## src/rtl/hazard_stall_ctrl.sv

```systemverilog
// hazard_stall_ctrl: stall/flush controller for the 5-stage MIPS pipeline.
// Covers the hazards the EX forwarding unit cannot resolve:
//   - load-use on the ID instruction;
//   - ID HI/LO reads or a new mult/div while the multi-cycle unit is busy.
// It also flushes IF/ID for taken branches and jumps that are resolved in ID.
// Optional: define HAZARD_STALL_STATS_EN to add the stall_cycles and
// flush_cycles saturating event counters.
module hazard_stall_ctrl #(
    parameter int MUL_LAT = 4,
    parameter int DIV_LAT = 32,
    parameter int CNT_W   = 6
) (
    input  logic       clk,
    input  logic       rst,
    input  logic [4:0] rs_IF_ID,
    input  logic [4:0] rt_IF_ID,
    input  logic       ID_uses_rs,
    input  logic       ID_uses_rt,
    input  logic       ID_md_read,
    input  logic       ID_md_op,
    input  logic [4:0] rt_ID_EX_r,
    input  logic       EX_ctrl_MemRd,
    input  logic       EX_md_start,
    input  logic       EX_md_div,
    input  logic       ID_branch_taken,
    input  logic       ID_jump,
    output logic       PC_wr_en,
    output logic       IF_ID_wr_en,
    output logic       IF_ID_flush,
    output logic       ID_EX_flush,
    output logic       md_busy
`ifdef HAZARD_STALL_STATS_EN
    ,
    output logic [31:0] stall_cycles,
    output logic [31:0] flush_cycles
`endif
);

    typedef enum logic {RUN, MD_BUSY} state_t;

    // The start cycle is already busy, so the counter holds the remaining LAT-1 cycles.
    localparam logic [CNT_W-1:0] MulLoad = CNT_W'(MUL_LAT - 1);
    localparam logic [CNT_W-1:0] DivLoad = CNT_W'(DIV_LAT - 1);
    localparam logic [CNT_W-1:0] CntOne  = CNT_W'(1);

    state_t           stateQ, stateD;
    logic [CNT_W-1:0] cntQ, cntD;
    logic             loadHz, mdHz, stall, mdBusyRaw, lastBusy, flushRaw;

    // State and busy-counter register. On reset the pending HI/LO result is dropped.
    always_ff @(posedge clk or negedge rst) begin
        if (!rst) begin
            stateQ <= RUN;
            cntQ   <= '0;
        end else begin
            stateQ <= stateD;
            cntQ   <= cntD;
        end
    end

    // Next-state logic and the combinational hazard/stall outputs.
    always_comb begin
        stateD      = stateQ;
        cntD        = cntQ;
        PC_wr_en    = 1'b1;
        IF_ID_wr_en = 1'b1;
        IF_ID_flush = 1'b0;
        ID_EX_flush = 1'b0;
        md_busy     = 1'b0;

        case (stateQ)
            RUN: begin
                if (EX_md_start) begin
                    stateD = MD_BUSY;
                    cntD   = EX_md_div ? DivLoad : MulLoad;
                end
            end
            MD_BUSY: begin
                // A start here is impossible because ID is stalled. It is ignored and does not reload.
                if (cntQ <= CntOne) begin
                    stateD = RUN;
                    cntD   = '0;
                end else begin
                    cntD = cntQ - CntOne;
                end
            end
            default: begin
                stateD = RUN;
                cntD   = '0;
            end
        endcase

        mdBusyRaw = (stateQ == MD_BUSY) || EX_md_start;
        // On the final busy cycle the result is ready at the next edge, so no stall is needed.
        lastBusy  = (stateQ == MD_BUSY) && (cntQ == CntOne);
        loadHz    = EX_ctrl_MemRd && (rt_ID_EX_r != 5'd0) &&
                    ((ID_uses_rs && (rs_IF_ID == rt_ID_EX_r)) ||
                     (ID_uses_rt && (rt_IF_ID == rt_ID_EX_r)));
        mdHz      = mdBusyRaw && (ID_md_read || ID_md_op) && !lastBusy;
        stall     = loadHz || mdHz;
        // The branch decision is not valid while stalled; it is re-evaluated on release.
        flushRaw  = (ID_branch_taken || ID_jump) && !stall;

        if (!rst) begin
            PC_wr_en    = 1'b0;
            IF_ID_wr_en = 1'b0;
            IF_ID_flush = 1'b1;
            ID_EX_flush = 1'b1;
            md_busy     = 1'b0;
        end else begin
            PC_wr_en    = !stall;
            IF_ID_wr_en = !stall;
            IF_ID_flush = flushRaw;
            ID_EX_flush = stall;
            md_busy     = mdBusyRaw;
        end
    end

`ifdef HAZARD_STALL_STATS_EN
    // Saturating event counters. Only reset clears them.
    always_ff @(posedge clk or negedge rst) begin
        if (!rst) begin
            stall_cycles <= '0;
            flush_cycles <= '0;
        end else begin
            if (stall && (stall_cycles != 32'hFFFF_FFFF))
                stall_cycles <= stall_cycles + 32'd1;
            if (flushRaw && (flush_cycles != 32'hFFFF_FFFF))
                flush_cycles <= flush_cycles + 32'd1;
        end
    end
`endif

endmodule

```

## config.mk

```make
export PLATFORM = ihp-sg13g2
export DESIGN_NAME = hazard_stall_ctrl
export DESIGN_NICKNAME = d
export VERILOG_FILES = /design/src/rtl/hazard_stall_ctrl.sv
export SDC_FILE = /design/constraint.sdc
export NUM_CORES = 1
export LEC_CHECK = 0
export BUFFER_PORTS_ARGS = -buffer_cell sg13g2_buf_4
export CAP_MARGIN = 0
export CELL_PAD_IN_SITES_DETAIL_PLACEMENT = 0
export CELL_PAD_IN_SITES_GLOBAL_PLACEMENT = 1
export CORE_AREA = 35 35 98 101
export DETAILED_ROUTE_END_ITERATION = 8
export DIE_AREA = 0 0 133 136
export GPL_TIMING_DRIVEN = 0
export PLACE_DENSITY = 0.6
export SYNTH_ARGS = -nofsm -noshare
export SYNTH_HDL_FRONTEND = slang
export SYNTH_SLANG_ARGS = --single-unit
```

## constraint.sdc

```tcl
create_clock -name clk -period 1.2 [get_ports clk]
set_clock_uncertainty 0.15 [all_clocks]
set_input_delay 0.12 -clock clk [delete_from_list [all_inputs] [get_ports clk]]
set_output_delay 0.12 -clock clk [all_outputs]
set_load 0.02 [all_outputs]
```

==> flow_metrics.env, run 1 <==
export IMPL_status="finished, violations left"
export IMPL_violations="setup timing"
export IMPL_die_y_um=136
export IMPL_cp_start_kind="flop"
export IMPL_synthTopCellsByCount="11 x o21ai_1, 8 x xor2_1, 7 x dfrbpq_1, 6 x a21oi_1, 4 x nor2_1"
export IMPL_switching_power_mw=0.323
export IMPL_nets=138
export IMPL_tns_ns=-0.315
export IMPL_drive_gt1_share_pct=37.8
export IMPL_r2r_setup_slack_ns=0.07
export IMPL_dieArea_um2=18100
export IMPL_yosysTopAreaCellShare_pct=34.2
export IMPL_worstMarginPinSlew_ns=0.207
export IMPL_drv_cap=0
export IMPL_cp_startpoint="cntQ[2]"
export IMPL_syn_area_per_cell_um2=14.3
export IMPL_overflow=0
export IMPL_path_clk_slew_ns=0.05
export IMPL_cp_slowest_stage_delay_ns=0.20
export IMPL_drt_iter0_drc=10
export IMPL_via_count=614
export IMPL_total_leakage_power_nw=149
export IMPL_syn_area_um2=1000
export IMPL_irDropWorstVdd_mv=2.41
export IMPL_power_mw=1.07
export IMPL_critical_path_class="reg -> out"
export IMPL_clock_latency_ns=0.16
export IMPL_crit_path_cell_trace="or2_1 -> nor4_2 -> a21o_2 -> nand2_2 -> nor2_2 -> buf_2 -> buf_8"
export IMPL_post_place_cells=102
export IMPL_crit_path_end="PC_wr_en"
export IMPL_arrival_ns=1.03
export IMPL_r2r_start="cntQ[2]"
export IMPL_yosys_warnings=1
export IMPL_grt_pass1_vias=627
export IMPL_grt_start_max_net_pins=9
export IMPL_diodes=0
export IMPL_fin_ws_ns=-0.102
export IMPL_p_comb_share_pct=41.5
export IMPL_synthesis_nets=96
export IMPL_slew_headroom_pct=91.7
export IMPL_dpl_hpwl_um=2710
export IMPL_die_x_um=133
export IMPL_fp_coreArea_um2=3800
export IMPL_finalSetupViolCount=4
export IMPL_worstPathMaxFanout=2
export IMPL_cts_made_buffers=3
export IMPL_cts_sinks=7
export IMPL_start_util_pct=26.3
export IMPL_fin_crit_sh_pct=109
export IMPL_hp_class="in -> reg"
export IMPL_post_place_ws_ns=-0.182
export IMPL_power_per_cell_area_nw_per_um2=684
export IMPL_ys_ff_latch=7
export IMPL_place_congestion=0.531
export IMPL_clock_tree_root_cell="buf_2"
export IMPL_wl_um=3270
export IMPL_grt_antenna_before_repair=0
export IMPL_reg2reg_to="cntQ[3]"
export IMPL_netlist_instances=70
export IMPL_area_delta_synth_final_pct=56.0
export IMPL_cts_buffer_depth=2
export IMPL_final_cells=111
export IMPL_hold_viol=0
export IMPL_synth_top_area_cell="dfrbpq_1"
export IMPL_power_frac_seq_pct=48.0
export IMPL_clockPowerShare_pct=10.6
export IMPL_cp_slowest_cell="dfrbpq_2"
export IMPL_htreeDepth=1
export IMPL_tapCellCount=0
export IMPL_ys_types=23
export IMPL_yosysMostFrequentCell="o21ai_1"
export IMPL_crit_path_end_kind="output port"
export IMPL_cts_tree="built"
export IMPL_finalCriticalPeriod_ns=1.30
export IMPL_synth_ff_type="dfrbpq_1"
export IMPL_utilization_pct=41.1
export IMPL_intPower_mw=0.745
export IMPL_routed_via_density=5.53
export IMPL_switching_share_pct=30.2
export IMPL_cp_data_required_time_ns=0.93
export IMPL_row_count=16
export IMPL_drcViolationCount=0
export IMPL_rsz0062_at_grt="yes"
export IMPL_ant_nets=0
export IMPL_io_buffers=30
export IMPL_synthTopCellsByArea="dfrbpq_1 34%, xor2_1 12%, o21ai_1 10%, a21oi_1 5.4%, xnor2_1 4.3%"
export IMPL_firstDrtPassIters=4
export IMPL_drv_fanout=0
export IMPL_grt_pass1_wl_um=4640
export IMPL_yosysSeqAreaShare_pct=34.2
export IMPL_grtUsageTotal_pct=2.46
export IMPL_drv_slew=0
export IMPL_fmax_mhz=768
export IMPL_detail_route_wl_per_cell_um=29.5
export IMPL_ios=31
export IMPL_r2r_cells=7
-- logic make-up after synthesis --
logic type / after synthesis / synth area share, %
AO/OA/AOI/OAI: 19 / 17.9
XOR/XNOR: 11 / 15.9
buffers and inverters: 5 / 3.08
flip-flops: 7 / 34.2
multiplexers: 2 / 3.62
AND/OR/NAND/NOR: 26 / 25.2
-- cell usage in the layout, fill, tap and decap left out, drive strengths merged --
cell type / instances
or4: 1
mux2: 2
inv: 4
a21o: 1
a22oi: 1
or2: 4
nor2: 4
nor4: 3
nor2b: 3
dlygate4sd3: 1
nand2: 2
xnor2: 3
nand3: 2
o21ai: 11
dfrbpq: 7
nand2b: 2
buf: 41
nor3: 3
and2: 2
xor2: 8
a21oi: 6
-- power by group through the flow --
stage / Clock (mW) / Combinational (mW) / Sequential, mW
finish: 0.113 / 0.443 / 0.512
global route: 0.124 / 0.482 / 0.519
CTS: 0.115 / 0.437 / 0.511
detailed placement: 0 / 0.392 / 0.522
global placement: 0 / 0.385 / 0.519
floorplan: 0 / 0.266 / 0.500
-- through the flow --
stage | hold slack [ns] | cell area (µm²)
after global placement | 0.138 | 1440
after global routing | 0.0234 | 1560
after detailed placement | 0.138 | 1460
after floorplan | 0.0670 | 1010
final | 0.0260 | 1560
after CTS | 0.0219 | 1550
-- per-layer routing --
layer / wire [µm] / track usage [%]
Metal2: 1570 / 5.35
Metal3: 1630 / 4.44
Metal4: 67 / 0.152
Metal5: 0 / 0
-- critical path, delay by kind of cell, from the launching register on --
| kind | cells | cell delay (ns) |
|---|---|---|
| simple gates | 4 | 0.36 |
| flops | 1 | 0.20 |
| buf+inv | 2 | 0.16 |
| compound gates | 1 | 0.15 |
-- state kept, by name, indices dropped and copies added, names as in the netlist --
name,flops
cntQ,6
stateQ,1
-- how the worst min path moves through the flow --
stage	cells past startpoint	slack (ns)	start	to
6_report	3	0.03	EX_md_div	cntQ[2]
5_1_grt	3	0.02	EX_md_div	cntQ[2]
3_3_place_gp	2	0.14	cntQ[5]	cntQ[5]
2_1_floorplan	0	0.07	rst	cntQ[0]
3_5_place_dp	2	0.14	cntQ[5]	cntQ[5]
4_1_cts	3	0.02	EX_md_div	cntQ[2]
-- what timing repair did --
item / in CTS / in global routing
pin swaps: 4 / 2
endpoints found under the hold margin: 1 / 0
setup buffers: 4 / 1
hold buffers: 1 / 0
gates resized for setup: 4 / 2
setup endpoints to repair: 4 / 6
gates cloned: 0 / 0
-- cell type report --
| cell class | instances | area (µm²) |
|---|---|---|
| flip-flops and latches | 7 | 347 |
| repair buffers | 37 | 513 |
| fillers | 254 | 2240 |
| clock inverters | 1 | 5.44 |
| inverters | 3 | 16.3 |
| plain buffers | 2 | 16.3 |
| clock buffers | 3 | 27.2 |
| multi-input cells | 58 | 637 |
No activity file was read; power rests on OpenSTA's default activity.
==> inputs of run 2 (changes only) <==
--- a/config.mk
+++ b/config.mk
@@ -17,3 +17,4 @@
 export SYNTH_ARGS = -nofsm -noshare
 export SYNTH_HDL_FRONTEND = slang
 export SYNTH_SLANG_ARGS = --single-unit
+export TNS_END_PERCENT = 10
==> flow_metrics.env, run 2 (same netlist as run 1, synthesis figures left out) <==
export IMPL_ios=31
export IMPL_cts_tree="built"
export IMPL_cp_slowest_cell="dfrbpq_2"
export IMPL_nets=139
export IMPL_metal4_length_um=61
export IMPL_post_place_cells=102
export IMPL_rsz0062_at_grt="yes"
export IMPL_hp_class="in -> reg"
export IMPL_htreeDepth=1
export IMPL_slew_headroom_pct=91.6
export IMPL_tns_ns=-0.363
export IMPL_grt_start_max_net_pins=9
export IMPL_diodes=0
export IMPL_fmax_mhz=759
export IMPL_hold_viol=0
export IMPL_critical_path_top_delay_family="simple AND/OR/NAND/NOR gates"
export IMPL_row_count=16
export IMPL_min_delay_path_depth=3
export IMPL_overflow=0
export IMPL_arrival_ns=1.05
export IMPL_routed_via_density=5.44
export IMPL_r2r_cells=8
export IMPL_clock_latency_ns=0.16
export IMPL_power_per_cell_area_nw_per_um2=684
export IMPL_drv_cap=0
export IMPL_total_leakage_power_nw=149
export IMPL_drv_slew=0
export IMPL_final_cell_mix="29 x buf_4, 11 x o21ai_1, 8 x xor2_1"
export IMPL_finalSetupViolCount=4
export IMPL_dpl_cell_area_um2=1460
export IMPL_detail_route_wl_per_cell_um=29.1
export IMPL_status="finished, violations left"
export IMPL_wl_um=3260
export IMPL_drv_fanout=0
export IMPL_fin_hold_ws_ns=0.0267
export IMPL_dr_wl_metal3_um=1620
export IMPL_fp_coreArea_um2=3800
export IMPL_crit_path_end_kind="output port"
export IMPL_largest_register_ffs=6
export IMPL_cp_data_required_time_ns=0.93
export IMPL_largest_register="cntQ"
export IMPL_cts_buffer_depth=2
export IMPL_violations="setup timing"
export IMPL_fin_crit_sh_pct=110
export IMPL_area_delta_synth_final_pct=56.0
export IMPL_clock_tree_root_cell="buf_2"
export IMPL_reg_top3="cntQ x6, stateQ x1"
export IMPL_cts_made_buffers=3
export IMPL_mostFrequentLayoutCell="buf_4"
export IMPL_grt_pass1_wl_um=4640
export IMPL_dieArea_um2=18100
export IMPL_drive_gt1_share_pct=38.4
export IMPL_final_cells=112
export IMPL_firstDrtPassIters=4
export IMPL_grt_antenna_before_repair=0
export IMPL_start_util_pct=26.3
export IMPL_cp_slowest_stage_delay_ns=0.20
export IMPL_fin_ws_ns=-0.117
export IMPL_tapCellCount=0
export IMPL_crit_path_cell_trace="or2_1 -> nor4_2 -> a21o_2 -> nand2_2 -> nor2_2 -> buf_2 -> buf_8"
export IMPL_worstMarginPinSlew_ns=0.209
export IMPL_ant_nets=0
export IMPL_io_buffers=30
export IMPL_drcViolationCount=0
export IMPL_path_clk_slew_ns=0.05
export IMPL_worst_path_stages=7
export IMPL_place_congestion=0.531
export IMPL_grt_pass1_vias=627
export IMPL_cts_sinks=7
export IMPL_design_area_um2=1560
export IMPL_critical_path_class="reg -> out"
export IMPL_worst_path_buf_inv=2
export IMPL_highest_layer="Metal4"
export IMPL_grtUsageTotal_pct=2.46
export IMPL_fillCellCount=254
export IMPL_dpl_hpwl_um=2710
export IMPL_cp_start_kind="flop"
export IMPL_die_y_um=136
export IMPL_finalCriticalPeriod_ns=1.32
export IMPL_die_x_um=133
export IMPL_drt_iter0_drc=9
export IMPL_via_count=609
export IMPL_metal2Wirelength_um=1580
export IMPL_irDropWorstVdd_mv=2.42
export IMPL_worstPathMaxFanout=2
==> run 2: cell types whose count changed in the layout (fill, tap and decap cells not counted) <==
cell   change
buf_8      -1
buf_4      +1
buf_2      +1
==> run 2: power breakdown <==
group / internal (mW) / switching [mW]
clock network: 0.0520 / 0.0606
registers: 0.450 / 0.0619
logic: 0.244 / 0.200
==> run 2: final timing paths <==
kind                       endpoint  slack [ns]      start
hold / removal              cntQ[2]        0.03  EX_md_div
max in group asynchronous    stateQ        0.50        rst
min in group asynchronous   cntQ[2]        0.24        rst
setup reg to reg            cntQ[1]        0.05    cntQ[2]
setup / recovery           PC_wr_en       -0.12    cntQ[2]
hold reg to reg             cntQ[5]        0.15    cntQ[5]
==> run 2: worst reg2reg max path, stage by stage (launching register included) <==
cell and delay [ns]:
dfrbpq_2 0.20, or2_1 0.13, nor4_2 0.13, buf_1 0.10, buf_1 0.07, buf_2 0.11
o21ai_1 0.08, o21ai_1 0.05, inv_1 0.04
==> run 2: stage by stage <==
step | utilization (%) | worst slack [ns] | power, mW
5_1_grt | 41.1 | -0.191 | 1.13
3_3_place_gp | 37.9 | -0.159 | 0.904
3_5_place_dp | 38.3 | -0.182 | 0.914
4_1_cts | 40.7 | -0.136 | 1.06
2_1_floorplan | - | -0.0353 | 0.766
6_report | 41.1 | -0.117 | 1.07
==> run 2: layout make-up <==
cell class / count / area [µm²] / area share, %
inverters: 3 / 16.3 / 1.05
plain buffers: 2 / 16.3 / 1.05
clock inverters: 1 / 5.44 / 0.348
repair buffers: 38 / 513 / 32.9
flip-flops and latches: 7 / 347 / 22.2
clock buffers: 3 / 27.2 / 1.74
multi-input cells: 58 / 637 / 40.8
==> run 2: repair_timing <==
action / in CTS / in global routing
pin swaps: 4 / 1
resized for setup: 4 / 2
endpoints found under the setup margin: 4 / 6
hold buffers: 1 / 0
endpoints found under the hold margin: 1 / 0
setup buffers: 4 / 1
==> run 2: routing by layer <==
layer | global-route usage, % | vias up
Metal3 | 4.44 | 14
Metal4 | 0.152 | 0
Metal5 | 0 | -
Metal2 | 5.35 | 259
Metal1 | - | 336
==> inputs of run 3 (changes only) <==
--- a/config.mk
+++ b/config.mk
@@ -14,6 +14,7 @@
 export DIE_AREA = 0 0 133 136
 export GPL_TIMING_DRIVEN = 0
 export PLACE_DENSITY = 0.6
+export RECOVER_POWER = 100
 export SYNTH_ARGS = -nofsm -noshare
 export SYNTH_HDL_FRONTEND = slang
 export SYNTH_SLANG_ARGS = --single-unit
==> flow_metrics.env, run 3 (same netlist as run 1, synthesis figures left out) <==
export IMPL_wl_um=3270
export IMPL_die_x_um=133
export IMPL_metal4_length_um=64
export IMPL_power_mw=1.06
export IMPL_cts_sinks=7
export IMPL_status="finished, violations left"
export IMPL_grt_antenna_before_repair=0
export IMPL_worstPathMaxFanout=2
export IMPL_clock_latency_ns=0.16
export IMPL_crit_path_end_kind="output port"
export IMPL_fmax_mhz=759
export IMPL_place_congestion=0.531
export IMPL_io_buffers=30
export IMPL_overflow=0
export IMPL_cp_start_kind="flop"
export IMPL_grt_start_max_net_pins=9
export IMPL_dr_wl_metal3_um=1640
export IMPL_reg_top3="cntQ x6, stateQ x1"
export IMPL_dpl_cell_area_um2=1460
export IMPL_fin_crit_sh_pct=110
export IMPL_dieArea_um2=18100
export IMPL_via_count=606
export IMPL_diodes=0
export IMPL_grt_pass1_vias=627
export IMPL_slew_headroom_pct=91.6
export IMPL_worstMarginPinSlew_ns=0.210
export IMPL_ant_nets=0
export IMPL_drt_iter0_drc=10
export IMPL_arrival_ns=1.05
export IMPL_tapCellCount=0
export IMPL_total_leakage_power_nw=149
export IMPL_cp_data_required_time_ns=0.93
export IMPL_power_per_cell_area_nw_per_um2=688
export IMPL_drv_fanout=0
export IMPL_fp_coreArea_um2=3800
export IMPL_r2r_setup_slack_ns=0.05
export IMPL_drv_slew=0
export IMPL_area_delta_synth_final_pct=54.5
export IMPL_hp_class="in -> reg"
export IMPL_post_place_cells=102
export IMPL_clock_tree_root_cell="buf_2"
export IMPL_grtUsageTotal_pct=2.46
export IMPL_largest_register_ffs=6
export IMPL_fillCellCount=256
export IMPL_violations="setup timing"
export IMPL_post_place_ws_ns=-0.182
export IMPL_path_clk_slew_ns=0.05
export IMPL_drv_cap=0
export IMPL_final_cell_mix="27 x buf_4, 11 x o21ai_1, 9 x buf_1"
export IMPL_critical_path_class="reg -> out"
export IMPL_finalCriticalPeriod_ns=1.32
export IMPL_irDropWorstVdd_mv=2.42
export IMPL_metal2Wirelength_um=1570
export IMPL_rsz0062_at_grt="yes"
export IMPL_finalSetupViolCount=4
export IMPL_drcViolationCount=0
export IMPL_fin_ws_ns=-0.118
export IMPL_nets=139
export IMPL_cts_made_buffers=3
export IMPL_final_cells=112
export IMPL_start_util_pct=26.3
export IMPL_utilization_pct=40.7
export IMPL_ios=31
export IMPL_drive_gt1_share_pct=36.6
export IMPL_grt_pass1_wl_um=4640
export IMPL_detail_route_wl_per_cell_um=29.2
export IMPL_cts_buffer_depth=2
export IMPL_fin_hold_ws_ns=0.0292
export IMPL_htreeDepth=1
export IMPL_row_count=16
export IMPL_dpl_hpwl_um=2710
export IMPL_tns_ns=-0.365
export IMPL_firstDrtPassIters=4
export IMPL_mostFrequentLayoutCell="buf_4"
export IMPL_largest_register="cntQ"
export IMPL_design_area_um2=1550
export IMPL_die_y_um=136
export IMPL_hold_viol=0
export IMPL_routed_via_density=5.41
export IMPL_cts_tree="built"
## run 3: cell types whose count changed in the layout (fill, tap and decap cells not counted)
cell	change
buf_4	-2
buf_1	+2
## run 3: timing repair
item,in CTS,in global routing
endpoints found under the hold margin,1,0
pin swaps,4,1
setup endpoints to repair,4,6
resized for setup,4,2
hold buffers,1,0
setup buffers,4,1
## run 3: per-layer routing
metal / global-route usage (%) / vias to the layer above / part of all wire [%]
Metal5: 0 / - / 0
Metal4: 0.152 / 0 / 2.0
Metal3: 4.44 / 13 / 50
Metal2: 5.35 / 257 / 48
Metal1: - / 336 / -
## run 3: report_power, final
| part | internal (mW) | total (mW) | switching (mW) |
|---|---|---|---|
| Clock | 0.0520 | 0.113 | 0.0607 |
| Sequential | 0.450 | 0.512 | 0.0618 |
| Combinational | 0.240 | 0.440 | 0.199 |
## run 3: final cells by class
class	instances	area, µm²	area share [%]
Timing Repair Buffer	38	499	32.2
Multi-Input combinational cell	58	637	41.1
Buffer	2	16.3	1.06
Clock buffer	3	27.2	1.76
Sequential cell	7	347	22.4
Inverter	3	16.3	1.06
Clock inverter	1	5.44	0.352
## run 3: critical path: stages, from the launching register on
cell	delay [ns]
dfrbpq_2	0.20
or2_1	0.13
nor4_2	0.13
a21o_2	0.16
nand2_2	0.05
nor2_2	0.06
buf_2	0.09
buf_8	0.07
## run 3: worst paths after layout
| check | startpoint | endpoint | cells after the start |
|---|---|---|---|
| setup / recovery | cntQ[2] | PC_wr_en | 7 |
| hold / removal | EX_md_div | cntQ[2] | 3 |
| setup reg to reg | cntQ[2] | cntQ[1] | 8 |
| hold reg to reg | cntQ[5] | cntQ[5] | 2 |
| max in group asynchronous | rst | stateQ | 2 |
| min in group asynchronous | rst | cntQ[2] | 2 |
